## src/rtl/framebuffer_fetch_requester_if.sv

```systemverilog
`default_nettype none
// +----------------------------------------------------------------------------+
// | framebuffer_fetch_requester_if                                             |
// | Pixel-index input stream, fetch output stream and AXI AR/R monitor signals.|
// | Revision: 1.0                                                              |
// +----------------------------------------------------------------------------+
interface framebuffer_fetch_requester_if #(
  parameter int ADDR_WIDTH = 32,
  parameter int ID_WIDTH   = 8
);
  logic                  s_addr_axis_tvalid;
  logic                  s_addr_axis_tready;
  logic                  s_addr_axis_tlast;
  logic [ADDR_WIDTH-1:0] s_addr_axis_tdest;

  logic                  m_fetch_axis_tvalid;
  logic                  m_fetch_axis_tready;
  logic                  m_fetch_axis_tlast;
  logic [ADDR_WIDTH-1:0] m_fetch_axis_tdest;

  logic [ID_WIDTH-1:0]   m_mem_axi_arid;
  logic [ADDR_WIDTH-1:0] m_mem_axi_araddr;
  logic [7:0]            m_mem_axi_arlen;
  logic [2:0]            m_mem_axi_arsize;
  logic [1:0]            m_mem_axi_arburst;
  logic                  m_mem_axi_arvalid;
  logic                  m_mem_axi_arready;
  logic                  m_mem_axi_rvalid;
  logic                  m_mem_axi_rready;
  logic                  m_mem_axi_rlast;

  modport master (
    input  s_addr_axis_tvalid, s_addr_axis_tlast, s_addr_axis_tdest,
    output s_addr_axis_tready,
    output m_fetch_axis_tvalid, m_fetch_axis_tlast, m_fetch_axis_tdest,
    input  m_fetch_axis_tready,
    output m_mem_axi_arid, m_mem_axi_araddr, m_mem_axi_arlen, m_mem_axi_arsize,
    output m_mem_axi_arburst, m_mem_axi_arvalid,
    input  m_mem_axi_arready, m_mem_axi_rvalid, m_mem_axi_rready, m_mem_axi_rlast
  );

  modport slave (
    output s_addr_axis_tvalid, s_addr_axis_tlast, s_addr_axis_tdest,
    input  s_addr_axis_tready,
    input  m_fetch_axis_tvalid, m_fetch_axis_tlast, m_fetch_axis_tdest,
    output m_fetch_axis_tready,
    input  m_mem_axi_arid, m_mem_axi_araddr, m_mem_axi_arlen, m_mem_axi_arsize,
    input  m_mem_axi_arburst, m_mem_axi_arvalid,
    output m_mem_axi_arready, m_mem_axi_rvalid, m_mem_axi_rready, m_mem_axi_rlast
  );
endinterface
`default_nettype wire

```

## src/rtl/framebuffer_fetch_requester.sv

```systemverilog
`default_nettype none
// +----------------------------------------------------------------------------+
// | framebuffer_fetch_requester                                                |
// | Forwards pixel indices and issues one AR per new memory line under credit. |
// | Optional FB_FETCH_REQ_STATS_EN adds stat_lines / stat_stall_cycles.        |
// | Revision: 1.0                                                              |
// +----------------------------------------------------------------------------+
module framebuffer_fetch_requester #(
  parameter int STREAM_WIDTH    = 32,
  parameter int ADDR_WIDTH      = 32,
  parameter int ID_WIDTH        = 8,
  parameter int PIXEL_WIDTH     = 16,
  parameter int MAX_OUTSTANDING = 4
) (
  input  wire                           aclk,
  input  wire                           resetn,
  framebuffer_fetch_requester_if.master bus
`ifdef FB_FETCH_REQ_STATS_EN
  ,
  output logic [31:0]                   stat_lines,
  output logic [31:0]                   stat_stall_cycles
`endif
);
  localparam int         c_ppl        = STREAM_WIDTH / PIXEL_WIDTH;
  localparam int         c_tag_pos    = $clog2(c_ppl);
  localparam int         c_byte_shift = $clog2(STREAM_WIDTH / 8);
  localparam logic [7:0] c_max_out    = 8'(MAX_OUTSTANDING);

  logic                  r_fetch_valid;
  logic                  r_fetch_last;
  logic [ADDR_WIDTH-1:0] r_fetch_dest;
  logic                  r_ar_valid;
  logic [ADDR_WIDTH-1:0] r_ar_addr;
  logic [ADDR_WIDTH-1:0] r_last_tag;
  logic                  r_last_tag_valid;
  logic [7:0]            r_outstanding;

  logic [ADDR_WIDTH-1:0] w_tag;
  logic [ADDR_WIDTH-1:0] w_line_addr;
  logic                  w_need_line;
  logic                  w_fetch_free;
  logic                  w_ar_free;
  logic                  w_credit;
  logic                  w_tready;
  logic                  w_accept;
  logic                  w_req;
  logic                  w_dec;

  assign w_tag        = bus.s_addr_axis_tdest >> c_tag_pos;
  assign w_line_addr  = w_tag << c_byte_shift;
  // A tag match only counts while the stored tag is live; tlast and reset clear it.
  assign w_need_line  = !r_last_tag_valid || (w_tag != r_last_tag);
  assign w_fetch_free = !r_fetch_valid || bus.m_fetch_axis_tready;
  assign w_ar_free    = !r_ar_valid || bus.m_mem_axi_arready;
  assign w_credit     = r_outstanding < c_max_out;
  assign w_tready     = resetn && w_fetch_free && (!w_need_line || (w_ar_free && w_credit));
  assign w_accept     = bus.s_addr_axis_tvalid && w_tready;
  assign w_req        = w_accept && w_need_line;
  assign w_dec        = bus.m_mem_axi_rvalid && bus.m_mem_axi_rready && bus.m_mem_axi_rlast
                        && (r_outstanding != 8'd0);

  always_ff @(posedge aclk or negedge resetn) begin
    if (!resetn) begin
      r_fetch_valid    <= 1'b0;
      r_fetch_last     <= 1'b0;
      r_fetch_dest     <= '0;
      r_ar_valid       <= 1'b0;
      r_ar_addr        <= '0;
      r_last_tag       <= '0;
      r_last_tag_valid <= 1'b0;
      r_outstanding    <= 8'd0;
    end else begin
      if (w_accept) begin
        r_fetch_valid    <= 1'b1;
        r_fetch_last     <= bus.s_addr_axis_tlast;
        r_fetch_dest     <= bus.s_addr_axis_tdest;
        r_last_tag_valid <= !bus.s_addr_axis_tlast;
      end else if (bus.m_fetch_axis_tready) begin
        r_fetch_valid <= 1'b0;
      end

      if (w_req) begin
        r_ar_valid <= 1'b1;
        r_ar_addr  <= w_line_addr;
        r_last_tag <= w_tag;
      end else if (bus.m_mem_axi_arready) begin
        r_ar_valid <= 1'b0;
      end

      if (w_req && !w_dec) begin
        r_outstanding <= r_outstanding + 8'd1;
      end else if (!w_req && w_dec) begin
        r_outstanding <= r_outstanding - 8'd1;
      end
    end
  end

  assign bus.s_addr_axis_tready  = w_tready;
  assign bus.m_fetch_axis_tvalid = r_fetch_valid;
  assign bus.m_fetch_axis_tlast  = r_fetch_last;
  assign bus.m_fetch_axis_tdest  = r_fetch_dest;
  assign bus.m_mem_axi_arid      = '0;
  assign bus.m_mem_axi_araddr    = r_ar_addr;
  assign bus.m_mem_axi_arlen     = 8'd0;
  assign bus.m_mem_axi_arsize    = 3'(c_byte_shift);
  assign bus.m_mem_axi_arburst   = 2'b01;
  assign bus.m_mem_axi_arvalid   = r_ar_valid;

`ifdef FB_FETCH_REQ_STATS_EN
  logic [31:0] r_stat_lines;
  logic [31:0] r_stat_stall;

  always_ff @(posedge aclk or negedge resetn) begin
    if (!resetn) begin
      r_stat_lines <= 32'd0;
      r_stat_stall <= 32'd0;
    end else begin
      if (r_ar_valid && bus.m_mem_axi_arready && (r_stat_lines != 32'hFFFF_FFFF)) begin
        r_stat_lines <= r_stat_lines + 32'd1;
      end
      if (bus.s_addr_axis_tvalid && !w_tready && (r_stat_stall != 32'hFFFF_FFFF)) begin
        r_stat_stall <= r_stat_stall + 32'd1;
      end
    end
  end

  assign stat_lines        = r_stat_lines;
  assign stat_stall_cycles = r_stat_stall;
`endif
endmodule
`default_nettype wire

```

## src/flat_wrapper.sv

```systemverilog
// flat-port wrapper written by rule: the top's interface ports become plain ports
module framebuffer_fetch_requester_flat 
#(
  parameter int STREAM_WIDTH    = 32,
  parameter int ADDR_WIDTH      = 32,
  parameter int ID_WIDTH        = 8,
  parameter int PIXEL_WIDTH     = 16,
  parameter int MAX_OUTSTANDING = 4
)
  (aclk, resetn, bus_s_addr_axis_tvalid, bus_s_addr_axis_tlast, bus_s_addr_axis_tdest, bus_s_addr_axis_tready, bus_m_fetch_axis_tvalid, bus_m_fetch_axis_tlast, bus_m_fetch_axis_tdest, bus_m_fetch_axis_tready, bus_m_mem_axi_arid, bus_m_mem_axi_araddr, bus_m_mem_axi_arlen, bus_m_mem_axi_arsize, bus_m_mem_axi_arburst, bus_m_mem_axi_arvalid, bus_m_mem_axi_arready, bus_m_mem_axi_rvalid, bus_m_mem_axi_rready, bus_m_mem_axi_rlast);
  framebuffer_fetch_requester_if #(.ADDR_WIDTH(ADDR_WIDTH), .ID_WIDTH(ID_WIDTH)) bus_i ();
  input  wire aclk;
  input  wire resetn;
  input wire logic [$bits(bus_i.s_addr_axis_tvalid)-1:0] bus_s_addr_axis_tvalid;
  input wire logic [$bits(bus_i.s_addr_axis_tlast)-1:0] bus_s_addr_axis_tlast;
  input wire logic [$bits(bus_i.s_addr_axis_tdest)-1:0] bus_s_addr_axis_tdest;
  output wire logic [$bits(bus_i.s_addr_axis_tready)-1:0] bus_s_addr_axis_tready;
  output wire logic [$bits(bus_i.m_fetch_axis_tvalid)-1:0] bus_m_fetch_axis_tvalid;
  output wire logic [$bits(bus_i.m_fetch_axis_tlast)-1:0] bus_m_fetch_axis_tlast;
  output wire logic [$bits(bus_i.m_fetch_axis_tdest)-1:0] bus_m_fetch_axis_tdest;
  input wire logic [$bits(bus_i.m_fetch_axis_tready)-1:0] bus_m_fetch_axis_tready;
  output wire logic [$bits(bus_i.m_mem_axi_arid)-1:0] bus_m_mem_axi_arid;
  output wire logic [$bits(bus_i.m_mem_axi_araddr)-1:0] bus_m_mem_axi_araddr;
  output wire logic [$bits(bus_i.m_mem_axi_arlen)-1:0] bus_m_mem_axi_arlen;
  output wire logic [$bits(bus_i.m_mem_axi_arsize)-1:0] bus_m_mem_axi_arsize;
  output wire logic [$bits(bus_i.m_mem_axi_arburst)-1:0] bus_m_mem_axi_arburst;
  output wire logic [$bits(bus_i.m_mem_axi_arvalid)-1:0] bus_m_mem_axi_arvalid;
  input wire logic [$bits(bus_i.m_mem_axi_arready)-1:0] bus_m_mem_axi_arready;
  input wire logic [$bits(bus_i.m_mem_axi_rvalid)-1:0] bus_m_mem_axi_rvalid;
  input wire logic [$bits(bus_i.m_mem_axi_rready)-1:0] bus_m_mem_axi_rready;
  input wire logic [$bits(bus_i.m_mem_axi_rlast)-1:0] bus_m_mem_axi_rlast;
  assign bus_i.s_addr_axis_tvalid = bus_s_addr_axis_tvalid;
  assign bus_i.s_addr_axis_tlast = bus_s_addr_axis_tlast;
  assign bus_i.s_addr_axis_tdest = bus_s_addr_axis_tdest;
  assign bus_s_addr_axis_tready = bus_i.s_addr_axis_tready;
  assign bus_m_fetch_axis_tvalid = bus_i.m_fetch_axis_tvalid;
  assign bus_m_fetch_axis_tlast = bus_i.m_fetch_axis_tlast;
  assign bus_m_fetch_axis_tdest = bus_i.m_fetch_axis_tdest;
  assign bus_i.m_fetch_axis_tready = bus_m_fetch_axis_tready;
  assign bus_m_mem_axi_arid = bus_i.m_mem_axi_arid;
  assign bus_m_mem_axi_araddr = bus_i.m_mem_axi_araddr;
  assign bus_m_mem_axi_arlen = bus_i.m_mem_axi_arlen;
  assign bus_m_mem_axi_arsize = bus_i.m_mem_axi_arsize;
  assign bus_m_mem_axi_arburst = bus_i.m_mem_axi_arburst;
  assign bus_m_mem_axi_arvalid = bus_i.m_mem_axi_arvalid;
  assign bus_i.m_mem_axi_arready = bus_m_mem_axi_arready;
  assign bus_i.m_mem_axi_rvalid = bus_m_mem_axi_rvalid;
  assign bus_i.m_mem_axi_rready = bus_m_mem_axi_rready;
  assign bus_i.m_mem_axi_rlast = bus_m_mem_axi_rlast;
  framebuffer_fetch_requester #(.STREAM_WIDTH(STREAM_WIDTH), .ADDR_WIDTH(ADDR_WIDTH), .ID_WIDTH(ID_WIDTH), .PIXEL_WIDTH(PIXEL_WIDTH), .MAX_OUTSTANDING(MAX_OUTSTANDING)) u_core (.aclk(aclk), .resetn(resetn), .bus(bus_i));
endmodule
```

## config.mk

```make
export PLATFORM = ihp-sg13g2
export DESIGN_NAME = framebuffer_fetch_requester_flat
export DESIGN_NICKNAME = d
export VERILOG_FILES = /design/src/rtl/framebuffer_fetch_requester_if.sv /design/src/rtl/framebuffer_fetch_requester.sv /design/src/flat_wrapper.sv
export SDC_FILE = /design/constraint.sdc
export NUM_CORES = 1
export LEC_CHECK = 0
export BUFFER_PORTS_ARGS = -buffer_cell sg13g2_buf_1
export CORE_ASPECT_RATIO = 1.75
export CORE_MARGIN = 30
export CORE_UTILIZATION = 30
export CTS_CLUSTER_DIAMETER = 100
export DETAILED_ROUTE_END_ITERATION = 8
export PLACE_DENSITY = 0.49
export SYNTH_ARGS = -nofsm -noshare
export SYNTH_HDL_FRONTEND = slang
export SYNTH_SLANG_ARGS = --single-unit
```

## constraint.sdc

```tcl
create_clock -name aclk -period 4.21 [get_ports aclk]
set_clock_uncertainty 0.05 [all_clocks]
set_input_delay 0.842 -clock aclk [delete_from_list [all_inputs] [get_ports aclk]]
set_output_delay 0.842 -clock aclk [all_outputs]
set_load 0.03 [all_outputs]
```

# After elaboration in Yosys (flattened, before gate mapping)
# Index checks and enable logic that the tools add are counted.
# totals
register_bits	105
input_bits	41
out_inout_bits	89
elab_cells	43
# op_classes
n_addsub	2
n_lt_le_gt_ge	1
eq_ne	1
n_mux	6
n_reduce_logical	25
# op_table
cell	count
31-bit != test	1
8-bit two-way mux	2
1-bit logical AND	10
8-bit by 1-bit adder with 8-bit output (second input constant)	1
8-bit by 3-bit less-than comparator with 1-bit output (second input constant)	1
8-bit nonzero test	1
8-bit by 1-bit subtractor with 8-bit output (second input constant)	1
1-bit zero test	7
2-bit nonzero test	3
1-bit logical OR	4
1-bit two-way mux	4

# Logic depth before layout (Yosys ltp)
# Gate-level depths: netlist of run 1.
# logic_depth
ltp_word	11
ltp_mapped	8
depth_no_buf	6

# Worst setup path after synthesis of run 1
# OpenSTA, ideal clock, no wires.
# synth_timing
path_kind	input port to output port
start	input port bus_s_addr_axis_tdest[29]
end	output port bus_s_addr_axis_tready
arrival_time_ns	1.591
required_ns	3.318
path_slack_ns	1.727
stages	5
n_path_buf	0
cell_sequence	xnor2_1 -> nand4_1 -> nor4_2 -> nand2_2 -> a21oi_1
# synth_via
elab_chain_cells	5
# synth_rtl
element	line_no	source
from (decl)	flat_wrapper.sv:16	input wire logic [$bits(bus_i.s_addr_axis_tdest)-1:0] bus_s_addr_axis_tdest;
31-bit != test	framebuffer_fetch_requester.sv:52	assign w_need_line = !r_last_tag_valid || (w_tag != r_last_tag);
1-bit logical OR	framebuffer_fetch_requester.sv:52	
1-bit zero test	framebuffer_fetch_requester.sv:56	assign w_tready = resetn && w_fetch_free && (!w_need_line || (w_ar_free && w_credit));
1-bit logical OR	framebuffer_fetch_requester.sv:56	
1-bit logical AND	framebuffer_fetch_requester.sv:56	
to (decl)	flat_wrapper.sv:17	output wire logic [$bits(bus_i.s_addr_axis_tready)-1:0] bus_s_addr_axis_tready;
# Every way passes these cells.

# Worst setup path in the final report of run 1
# layout_timing
start	input port bus_s_addr_axis_tdest[9]
end	output port bus_s_addr_axis_tready
# Same word-level chain as after synthesis.

==> results of run 1 <==
layout by cell type (no fill, tap or decap), types with 2 or more instances in the layout:
master	instances
or2_1	6
or3_1	2
buf_16	16
tielo	21
inv_1	6
nor2b_1	2
a21o_1	2
nor3_1	4
a21oi_2	2
xnor2_1	34
o21ai_1	2
nand2_1	3
mux2_1	42
nand3_1	2
buf_1	128
nand4_1	10
xor2_1	2
nand2b_1	2
a21oi_1	3
dfrbpq_1	75
nor4_2	2
tiehi	2
mux2_2	24
worst paths after layout:
kind	from	end	slack, ns	depth (start not counted)
worst max-delay path	bus_s_addr_axis_tdest[9]	bus_s_addr_axis_tready	1.40	7
worst min-delay path	u_core.r_outstanding[6]	u_core.r_outstanding[6]	0.22	1
worst max register to register	u_core.r_last_tag[17]	u_core.bus.m_fetch_axis_tdest[8]	2.17	8
worst min register to register	u_core.r_outstanding[6]	u_core.r_outstanding[6]	0.22	1
max in group asynchronous	resetn	u_core.bus.m_fetch_axis_tdest[18]	2.06	7
min in group asynchronous	resetn	u_core.bus.m_fetch_axis_tvalid	0.93	2
cell type report:
type,count,area [µm²]
sequential,75,3670
tie,23,167
fill,1345,13700
clock buffer,17,749
multi-input combinational,148,2250
inverter,1,5.44
timing repair buffer,128,929
clock inverter,5,27.2
stage by stage:
| step | std cells | area, µm² |
|---|---|---|
| after floorplan | 308 | 6740 |
| after global placement | 375 | 7030 |
| after detailed placement | 375 | 7030 |
| after CTS | 397 | 7800 |
| after global routing | 397 | 7800 |
| final | 397 | 7800 |
synth_stat cells (all sizes together):
master and n:
nor2b 2, xor2 2, or4 1, inv 1
nand2 4, nor3 4, dfrbpq 75, and2 1
mux2 66, o21ai 2, buf 61, or2 6
tielo 1, xnor2 34, tiehi 1, a21oi 5
nor2 1, nor4 2, or3 2, nand3 2
nand4 10, nand2b 2, a21o 2
sequential cells by signal (all words and copies together) (netlist names):
register,flops
u_core.bus.m_fetch_axis_tdest,32
u_core.r_last_tag,31
u_core.r_outstanding,8
u_core.bus.m_fetch_axis_tlast,1
u_core.bus.m_fetch_axis_tvalid,1
u_core.bus.m_mem_axi_arvalid,1
u_core.r_last_tag_valid,1
routing by layer:
metal   global-route usage, %  vias to the layer above  share of wire [%]
Metal5                      0                        -                  0
Metal4                      0                        0               0.10
Metal1                      -                     1183                  -
Metal3                   7.24                        7                 47
Metal2                   11.3                      987                 53
power by group:
| part | internal (mW) | total, mW | switching (mW) |
|---|---|---|---|
| combinational | 0.297 | 0.735 | 0.438 |
| clock | 0.571 | 0.807 | 0.235 |
| sequential | 1.38 | 1.51 | 0.128 |
kinds of logic (layout without fill, tap and decap cells):
logic type | after synthesis | count (layout) | share of synthesized area (%)
AND/OR/NAND/NOR | 37 | 37 | 5.87
flip-flops | 75 | 75 | 55.8
other | 2 | 23 | 0.221
XOR/XNOR | 36 | 36 | 7.94
buffers and inverters | 62 | 151 | 9.79
multiplexers | 66 | 66 | 18.9
AO/OA/AOI/OAI | 9 | 9 | 1.52
==> results.yml, run 1 <==
setup_path:
  crit_type: "input port to primary output"
  cpMostUsedCell: "buf_1"
  path_cells: "buf_1, xnor2_1, nand4_1, nor4_2, nand2_2, a21oi_1, buf_1"
  worst_setup_path_start_kind: "input port"
  cp.arrival_ns: 1.92
  slowest_delay_ns: 0.26
  crit_family: "simple AND/OR/NAND/NOR gates"
  cp_slowest_cell: "nand4_1"
  end_kind: "primary output"
  path_max_fanout: 3
  cp.required_ns: 3.32
  crit_buf_inv: 2
floorplanning:
  dieArea_um2: 44000
  tap_cells: 0
  rows: 51
  core_um2: 21500
  ios: 130
  die_h_um: 256
  initial_core_util_pct: 30.7
  dieWidth_um: 172
clock_network:
  clock_path_buffers: 2
  path_clk_slew_ns: 0.03
  h-tree-depth: 4
  clk_latency_ns: 0.30
  cts_setup_buffers: 0
  cts_tree: "done"
  cts_made_buffers: 17
  post_cts_resized: 0
  numClockSinks: 75
  hold_buffers: 0
  cts-root-buf: "buf_8"
timing:
  rsz0062_at_grt: "false"
  worst_slack_ns: 1.40
  max-slew-margin-rel_pct: 89.0
  hold_violations: 0
  whs_ns: 0.225
  fmax_mhz: 356
  drv_fanout: 1
  post-route-min-period_ns: 2.81
  period_share_pct: 66.7
  setup_viol: 0
  slew_violations: 0
  setup-tns-final_ns: 0
  worst_pin_slew_ns: 0.276
logic_synthesis:
  synth_warnings: 1
  synth_seq_area_share_pct: 55.8
  synth.avg_cell_area_um2: 22.9
  synthDistinctLibCells: 28
  synth_area_um2: 6580
  yosysTopAreaCellShare_pct: 55.8
  synthCells: 287
  synth_area_leader_cell: "dfrbpq_1"
  ys_ff_latch: 75
  ys_top_cells_by_area: "dfrbpq_1 56%, mux2_1 12%, xnor2_1 7.5%"
detailed_routing:
  drt-vias-per-instance: 5.48
  drcViolationCount: 0
  wl_per_cell_um: 36.0
  ant_nets: 0
  first_iter_violations: 82
  metal2Wirelength_um: 7630
  first_pass_iters: 4
  via_count: 2177
  wl_metal3_um: 6660
  metal4_length_um: 15
  wirelength_um: 14300
cells_and_area:
  final_util_pct: 36.3
  drive_above_1_share_pct: 11.6
  layout.nets: 435
  areaGrowthSynthToFinish_pct: 18.5
  antenna_cells: 0
global_route:
  grt_pass1_wl_um: 20600
  overflow: 0
  antenna_found_initial: 0
  grt_max_degree: 17
  gr-usage-all-layers_pct: 4.55
  grt_pass1_vias: 2542
power:
  leakagePower_nw: 903
  p_per_area_nw_per_um2: 391
  vdd_drop_max_v: 0.00419
  fin_total_pwr_mw: 3.05
placement:
  dpl.hpwl_um: 12000
  pre_cts_ws_ns: 1.32
  place_congestion: 0.527
  io_buffers: 106
run:
  cap_violations: 0
status:
  failed_checks: "fanout limit"
  status: "finished with violations"
hold_path:
  hold_path_class: "flip-flop to flip-flop"
(Power assumes the default switching activity.)
==> run 2: changes to the inputs <==
--- a/config.mk
+++ b/config.mk
@@ -5,13 +5,14 @@
 export SDC_FILE = /design/constraint.sdc
 export NUM_CORES = 1
 export LEC_CHECK = 0
+export ABC_AREA = 1
 export BUFFER_PORTS_ARGS = -buffer_cell sg13g2_buf_1
 export CORE_ASPECT_RATIO = 1.75
 export CORE_MARGIN = 30
 export CORE_UTILIZATION = 30
 export CTS_CLUSTER_DIAMETER = 100
 export DETAILED_ROUTE_END_ITERATION = 8
-export PLACE_DENSITY = 0.49
+export PLACE_DENSITY = 0.5
 export SYNTH_ARGS = -nofsm -noshare
 export SYNTH_HDL_FRONTEND = slang
 export SYNTH_SLANG_ARGS = --single-unit
==> constraint.sdc (replaced) <==
create_clock -name aclk -period 2.3 [get_ports aclk]
set_clock_uncertainty 0.05 [all_clocks]
set_input_delay 0.46 -clock aclk [delete_from_list [all_inputs] [get_ports aclk]]
set_output_delay 0.46 -clock aclk [all_outputs]
set_load 0.03 [all_outputs]
==> run 2 against run 1 <==
  * The flow still finishes with violations (fanout limit)
  * Global-route usage is 0.92 points higher
  * Routed wire length up 26%
  * First-iteration DRC count increased by 40%
  * Synthesized cell count up 67%
==> results.yml, run 2 <==
placement:
  placedCellCount: 577
  io_buffers: 106
  pre_cts_ws_ns: -0.0124
  dpl.hpwl_um: 15300
  place_congestion: 0.548
  dpl-instance-area_um2: 7660
setup_path:
  cp.arrival_ns: 1.47
  end_kind: "primary output"
  timing.rr.start: "u_core.r_last_tag[6]"
  crit_type: "input port to primary output"
  crit_start: "bus_s_addr_axis_tdest[7]"
  worst_setup_path_start_kind: "input port"
  path_max_fanout: 3
  cp.required_ns: 1.79
clock_network:
  clock_path_buffers: 2
  cts-root-buf: "buf_8"
  hold_buffers: 0
  cts_tree: "done"
  cts_made_buffers: 17
  path_clk_slew_ns: 0.03
  post_cts_resized: 0
  clk_latency_ns: 0.29
  h-tree-depth: 4
  cts_setup_buffers: 0
  numClockSinks: 75
floorplanning:
  die_h_um: 261
  tap_cells: 0
  initial_core_util_pct: 30.3
  ios: 130
  core_um2: 22900
  dieArea_um2: 45700
  dieWidth_um: 175
  rows: 53
power:
  fin_total_pwr_mw: 3.73
  vdd_drop_max_v: 0.00420
  leakagePower_nw: 941
  p_per_area_nw_per_um2: 442
logic_synthesis:
  synth.most_common_cell: "nand2_1"
  synth_compound_area_share_pct: 10.3
  synth_comb_area_leader: "simple AND/OR/NAND/NOR gates"
  synthDistinctLibCells: 26
  ys_ff_latch: 75
  ys_top_cells_by_area: "dfrbpq_1 53%, nand2_1 10%, o21ai_1 8.8%"
  synth-simple-area-share_pct: 20.5
  synth_mux_area_share_pct: 0.262
  synth_area_leader_cell: "dfrbpq_1"
  synth.avg_cell_area_um2: 14.5
  yosysTopAreaCellShare_pct: 53.0
  synth_area_um2: 6930
  synth_warnings: 1
  synthTopCellsByCount: "96 x nand2_1, 75 x dfrbpq_1, 67 x o21ai_1"
  synthCells: 479
  ys.flop_type: "dfrbpq_1"
  synth_xor_area_share_pct: 3.56
  synth_seq_area_share_pct: 53.0
status:
  failed_checks: "fanout limit"
  status: "finished with violations"
cells_and_area:
  stdcell_count: 599
  layout.nets: 637
  final_area_um2: 8440
  layout_commonest_cell: "buf_1"
  antenna_cells: 0
  final_cell_mix: "139 x buf_1, 96 x nand2_1, 75 x dfrbpq_1"
  areaGrowthSynthToFinish_pct: 21.8
  drive_above_1_share_pct: 9.18
  largest_reg_flops: 32
timing:
  worst_slack_ns: 0.322
  slew_violations: 0
  rsz0062_at_grt: "false"
  fmax_mhz: 506
  post-route-min-period_ns: 1.98
  setup_viol: 0
  drv_fanout: 1
  max-slew-margin-rel_pct: 87.3
  worst_pin_slew_ns: 0.317
  hold_violations: 0
  period_share_pct: 86.0
  whs_ns: 0.236
global_route:
  gr-usage-all-layers_pct: 5.47
  overflow: 0
  grt_max_degree: 17
  grt_pass1_vias: 3467
  antenna_found_initial: 0
  grt_pass1_wl_um: 26400
run:
  cap_violations: 0
detailed_routing:
  wirelength_um: 18000
  drcViolationCount: 0
  ant_nets: 0
  via_count: 3237
  drt-vias-per-instance: 5.40
  first_iter_violations: 115
  first_pass_iters: 5
  wl_per_cell_um: 30.1
hold_path:
  hold_path_class: "flip-flop to flip-flop"
  min_from: "u_core.bus.m_fetch_axis_tdest[13]"
==> run 2: cell types whose count changed after synthesis, moves of 18 or more <==
cell,previous run,this run
nand2_1,3,96
o21ai_1,2,67
nor2_1,1,55
mux2_1,42,1
inv_1,1,41
mux2_2,24,0
xnor2_1,34,16
==> run 2: path summary, 6_finish.rpt <==
path                       cells after the start  slack [ns]                           endpoint
min reg2reg                                    2        0.24  u_core.bus.m_fetch_axis_tdest[13]
min in group asynchronous                      2        0.54  u_core.bus.m_fetch_axis_tdest[18]
max in group asynchronous                      5        0.80              u_core.r_last_tag[29]
max reg2reg                                   12        0.43  u_core.bus.m_fetch_axis_tdest[16]
min                                            2        0.24  u_core.bus.m_fetch_axis_tdest[13]
max                                            9        0.32             bus_s_addr_axis_tready
==> run 2: cells by family after synthesis <==
kind of cell	after synthesis
buffers and inverters	126
AO/OA/AOI/OAI	76
AND/OR/NAND/NOR	182
multiplexers	1
flip-flops	75
other	2
XOR/XNOR	17
==> run 2: layout make-up <==
| type | count | area (µm²) |
|---|---|---|
| clock buffers | 17 | 749 |
| clock inverters | 5 | 27.2 |
| fillers | 1504 | 14400 |
| inverters | 59 | 357 |
| multi-input cells | 276 | 2400 |
| flip-flops and latches | 75 | 3670 |
| tie cells | 23 | 167 |
| repair buffers | 144 | 1070 |
==> run 2: report_power, final <==
group / switching, mW / total, mW / internal [mW]
clock network: 0.452 / 1.50 / 1.05
logic: 0.207 / 0.310 / 0.103
registers: 0.0446 / 1.92 / 1.88
total: 0.704 / 3.73 / 3.03
==> run 2: layer usage <==
layer | part of all wire [%] | vias up | wire [µm] | GRT usage (%)
Metal5 | 0 | - | 0 | 0
Metal4 | 1.3 | 0 | 231 | 0
Metal3 | 45 | 36 | 8030 | 8.58
Metal2 | 54 | 1490 | 9780 | 13.9
Metal1 | - | 1711 | - | -
==> run 2: through the flow <==
stage                     TNS [ns]  util [%]
after CTS                        0      36.9
after global routing             0      36.9
final                            0      36.9
after floorplan                  0         -
after detailed placement   -0.0237      33.5
after global placement           0      33.5
==> run 2: critical path, stage by stage <==
cell	delay, ns
buf_1	0.07
xnor2_1	0.19
nand2_1	0.09
nor2_1	0.10
nand2_1	0.11
nor2_2	0.10
nand2_2	0.08
a21oi_2	0.09
buf_1	0.18
==> run 3: changes to the inputs <==
--- a/config.mk
+++ b/config.mk
@@ -8,11 +8,11 @@
 export ABC_AREA = 1
 export BUFFER_PORTS_ARGS = -buffer_cell sg13g2_buf_1
 export CORE_ASPECT_RATIO = 1.75
-export CORE_MARGIN = 30
-export CORE_UTILIZATION = 30
+export CORE_MARGIN = 22
+export CORE_UTILIZATION = 47
 export CTS_CLUSTER_DIAMETER = 100
 export DETAILED_ROUTE_END_ITERATION = 8
-export PLACE_DENSITY = 0.5
+export PLACE_DENSITY = 0.75
 export SYNTH_ARGS = -nofsm -noshare
 export SYNTH_HDL_FRONTEND = slang
 export SYNTH_SLANG_ARGS = --single-unit
==> run 3 against run 2 <==
  * The flow still finishes with violations (fanout limit)
  * Fmax up 4.4%
  * Die area is 39% lower
  * Cell area down 0.49%
  * Global-route usage increased by 2.3 points
  * Cell count decreased by 0.83%
  * Setup slack improved by 0.084 ns
  * Largest power group unchanged
  * Routed wire length decreased by 15%
  * Register-to-register slack better by 0.10 ns
  * Worst hold slack better by 0.00096 ns
  * First-iteration DRC count is 82% higher
  * Critical path depth rose by 2
==> results.yml, run 3 (synthesis results as in run 2) <==
cells_and_area:
  final_cell_mix: "134 x buf_1, 96 x nand2_1, 75 x dfrbpq_1"
  stdcell_count: 594
  antenna_cells: 0
  areaGrowthSynthToFinish_pct: 21.2
  largest_reg_flops: 32
  final_area_um2: 8400
  layout_commonest_cell: "buf_1"
  layout.nets: 632
  drive_above_1_share_pct: 9.26
hold_path:
  min_from: "u_core.bus.m_fetch_axis_tdest[28]"
  hold_path_class: "flip-flop to flip-flop"
status:
  failed_checks: "fanout limit"
  status: "finished with violations"
floorplanning:
  tap_cells: 0
  dieWidth_um: 136
  core_um2: 14600
  initial_core_util_pct: 47.6
  rows: 42
  die_h_um: 205
  ios: 130
  dieArea_um2: 27800
power:
  p_per_area_nw_per_um2: 441
  leakagePower_nw: 434
  vdd_drop_max_v: 0.00589
detailed_routing:
  wl_metal3_um: 6420
  first_pass_iters: 4
  via_count: 3233
  metal4_length_um: 427
  drcViolationCount: 0
  metal2Wirelength_um: 8540
  wirelength_um: 15400
  wl_per_cell_um: 25.9
  drt-vias-per-instance: 5.44
  first_iter_violations: 209
  ant_nets: 0
setup_path:
  path_max_fanout: 3
  cp.required_ns: 1.79
  slowest_delay_ns: 0.18
  crit_buf_inv: 3
  worst_setup_path_start_kind: "input port"
  path_cells: "buf_1, inv_2, nor2_1, nor2_1, nand2_1, nor2_1, nand2_1, nor2_2, nand2_2, a21oi_2, buf_1"
  crit_start: "bus_s_addr_axis_tdest[9]"
  end_kind: "primary output"
  cp_slowest_cell: "buf_1"
  r2r_slack_ns: 0.53
  timing.rr.start: "u_core.r_outstanding[4]"
  crit_family: "simple AND/OR/NAND/NOR gates"
  crit_type: "input port to primary output"
  cpMostUsedCell: "nor2_1"
  cp.arrival_ns: 1.38
placement:
  io_buffers: 106
  dpl-instance-area_um2: 7620
  dpl.hpwl_um: 12800
  place_congestion: 0.584
  placedCellCount: 572
timing:
  post-route-min-period_ns: 1.89
  rsz0062_at_grt: "false"
  worst_pin_slew_ns: 0.328
  setup_viol: 0
  hold_violations: 0
  drv_fanout: 1
  max-slew-margin-rel_pct: 86.9
  fmax_mhz: 528
  period_share_pct: 82.4
  whs_ns: 0.237
  slew_violations: 0
  setup-tns-final_ns: 0
global_route:
  antenna_found_initial: 0
  grt_pass1_wl_um: 22900
  grt_pass1_vias: 3201
  gr-usage-all-layers_pct: 7.82
  overflow: 0
  grt_max_degree: 17
clock_network:
  hold_buffers: 0
  path_clk_slew_ns: 0.03
  numClockSinks: 75
  cts_tree: "done"
  cts_setup_buffers: 0
  cts-root-buf: "buf_8"
  clk_latency_ns: 0.30
  clock_path_buffers: 2
  post_cts_resized: 0
  cts_made_buffers: 17
  h-tree-depth: 4
run:
  cap_violations: 0
## run 3: changes by cell type in the layout (fill, tap and decap cells not counted)
cell / previous run / this run
buf_4: 3 / 2
buf_2: 2 / 3
buf_1: 139 / 134
## run 3: final timing paths
kind / to / depth (start not counted)
setup / recovery: bus_s_addr_axis_tready / 11
hold / removal: u_core.bus.m_fetch_axis_tdest[28] / 2
setup reg to reg: u_core.r_last_tag[4] / 10
hold reg to reg: u_core.bus.m_fetch_axis_tdest[28] / 2
max in group asynchronous: u_core.r_last_tag[8] / 5
min in group asynchronous: u_core.r_outstanding[4] / 1
## run 3: worst reg2reg max path, stage by stage (launching register included)
cell	delay, ns
dfrbpq_1	0.20
nor2_2	0.11
nand2_2	0.06
nor3_2	0.12
nand2_2	0.08
a21oi_2	0.08
nand4_1	0.31
buf_1	0.22
buf_1	0.13
buf_1	0.14
o21ai_1	0.11
## run 3: metrics by stage
step           util (%)  total power, mW  setup WS (ns)
3_3_place_gp       52.4             2.23          0.265
4_1_cts            57.7             3.72          0.400
3_5_place_dp       52.4             2.24          0.228
6_report           57.7             3.70          0.406
2_1_floorplan         -             2.14          0.495
5_1_grt            57.7             3.81          0.326
## run 3: power breakdown
group	internal, mW	total [mW]	switching (mW)
Sequential	1.88	1.92	0.0459
Clock	1.05	1.47	0.428
Combinational	0.102	0.304	0.202
Total	3.03	3.70	0.676
## run 3: metal layers
metal / vias to the layer above / GRT usage, % / part of all wire (%)
Metal5: - / 0 / 0
Metal3: 72 / 11.1 / 42
Metal1: 1697 / - / -
Metal4: 0 / 0.270 / 2.8
Metal2: 1464 / 21.0 / 56
## run 3: final cells by class
type | count | area, µm²
sequential | 75 | 3670
inverter | 59 | 357
multi-input combinational | 276 | 2400
clock inverter | 5 | 27.2
clock buffer | 17 | 749
timing repair buffer | 139 | 1030
tie | 23 | 167
fill | 796 | 6160
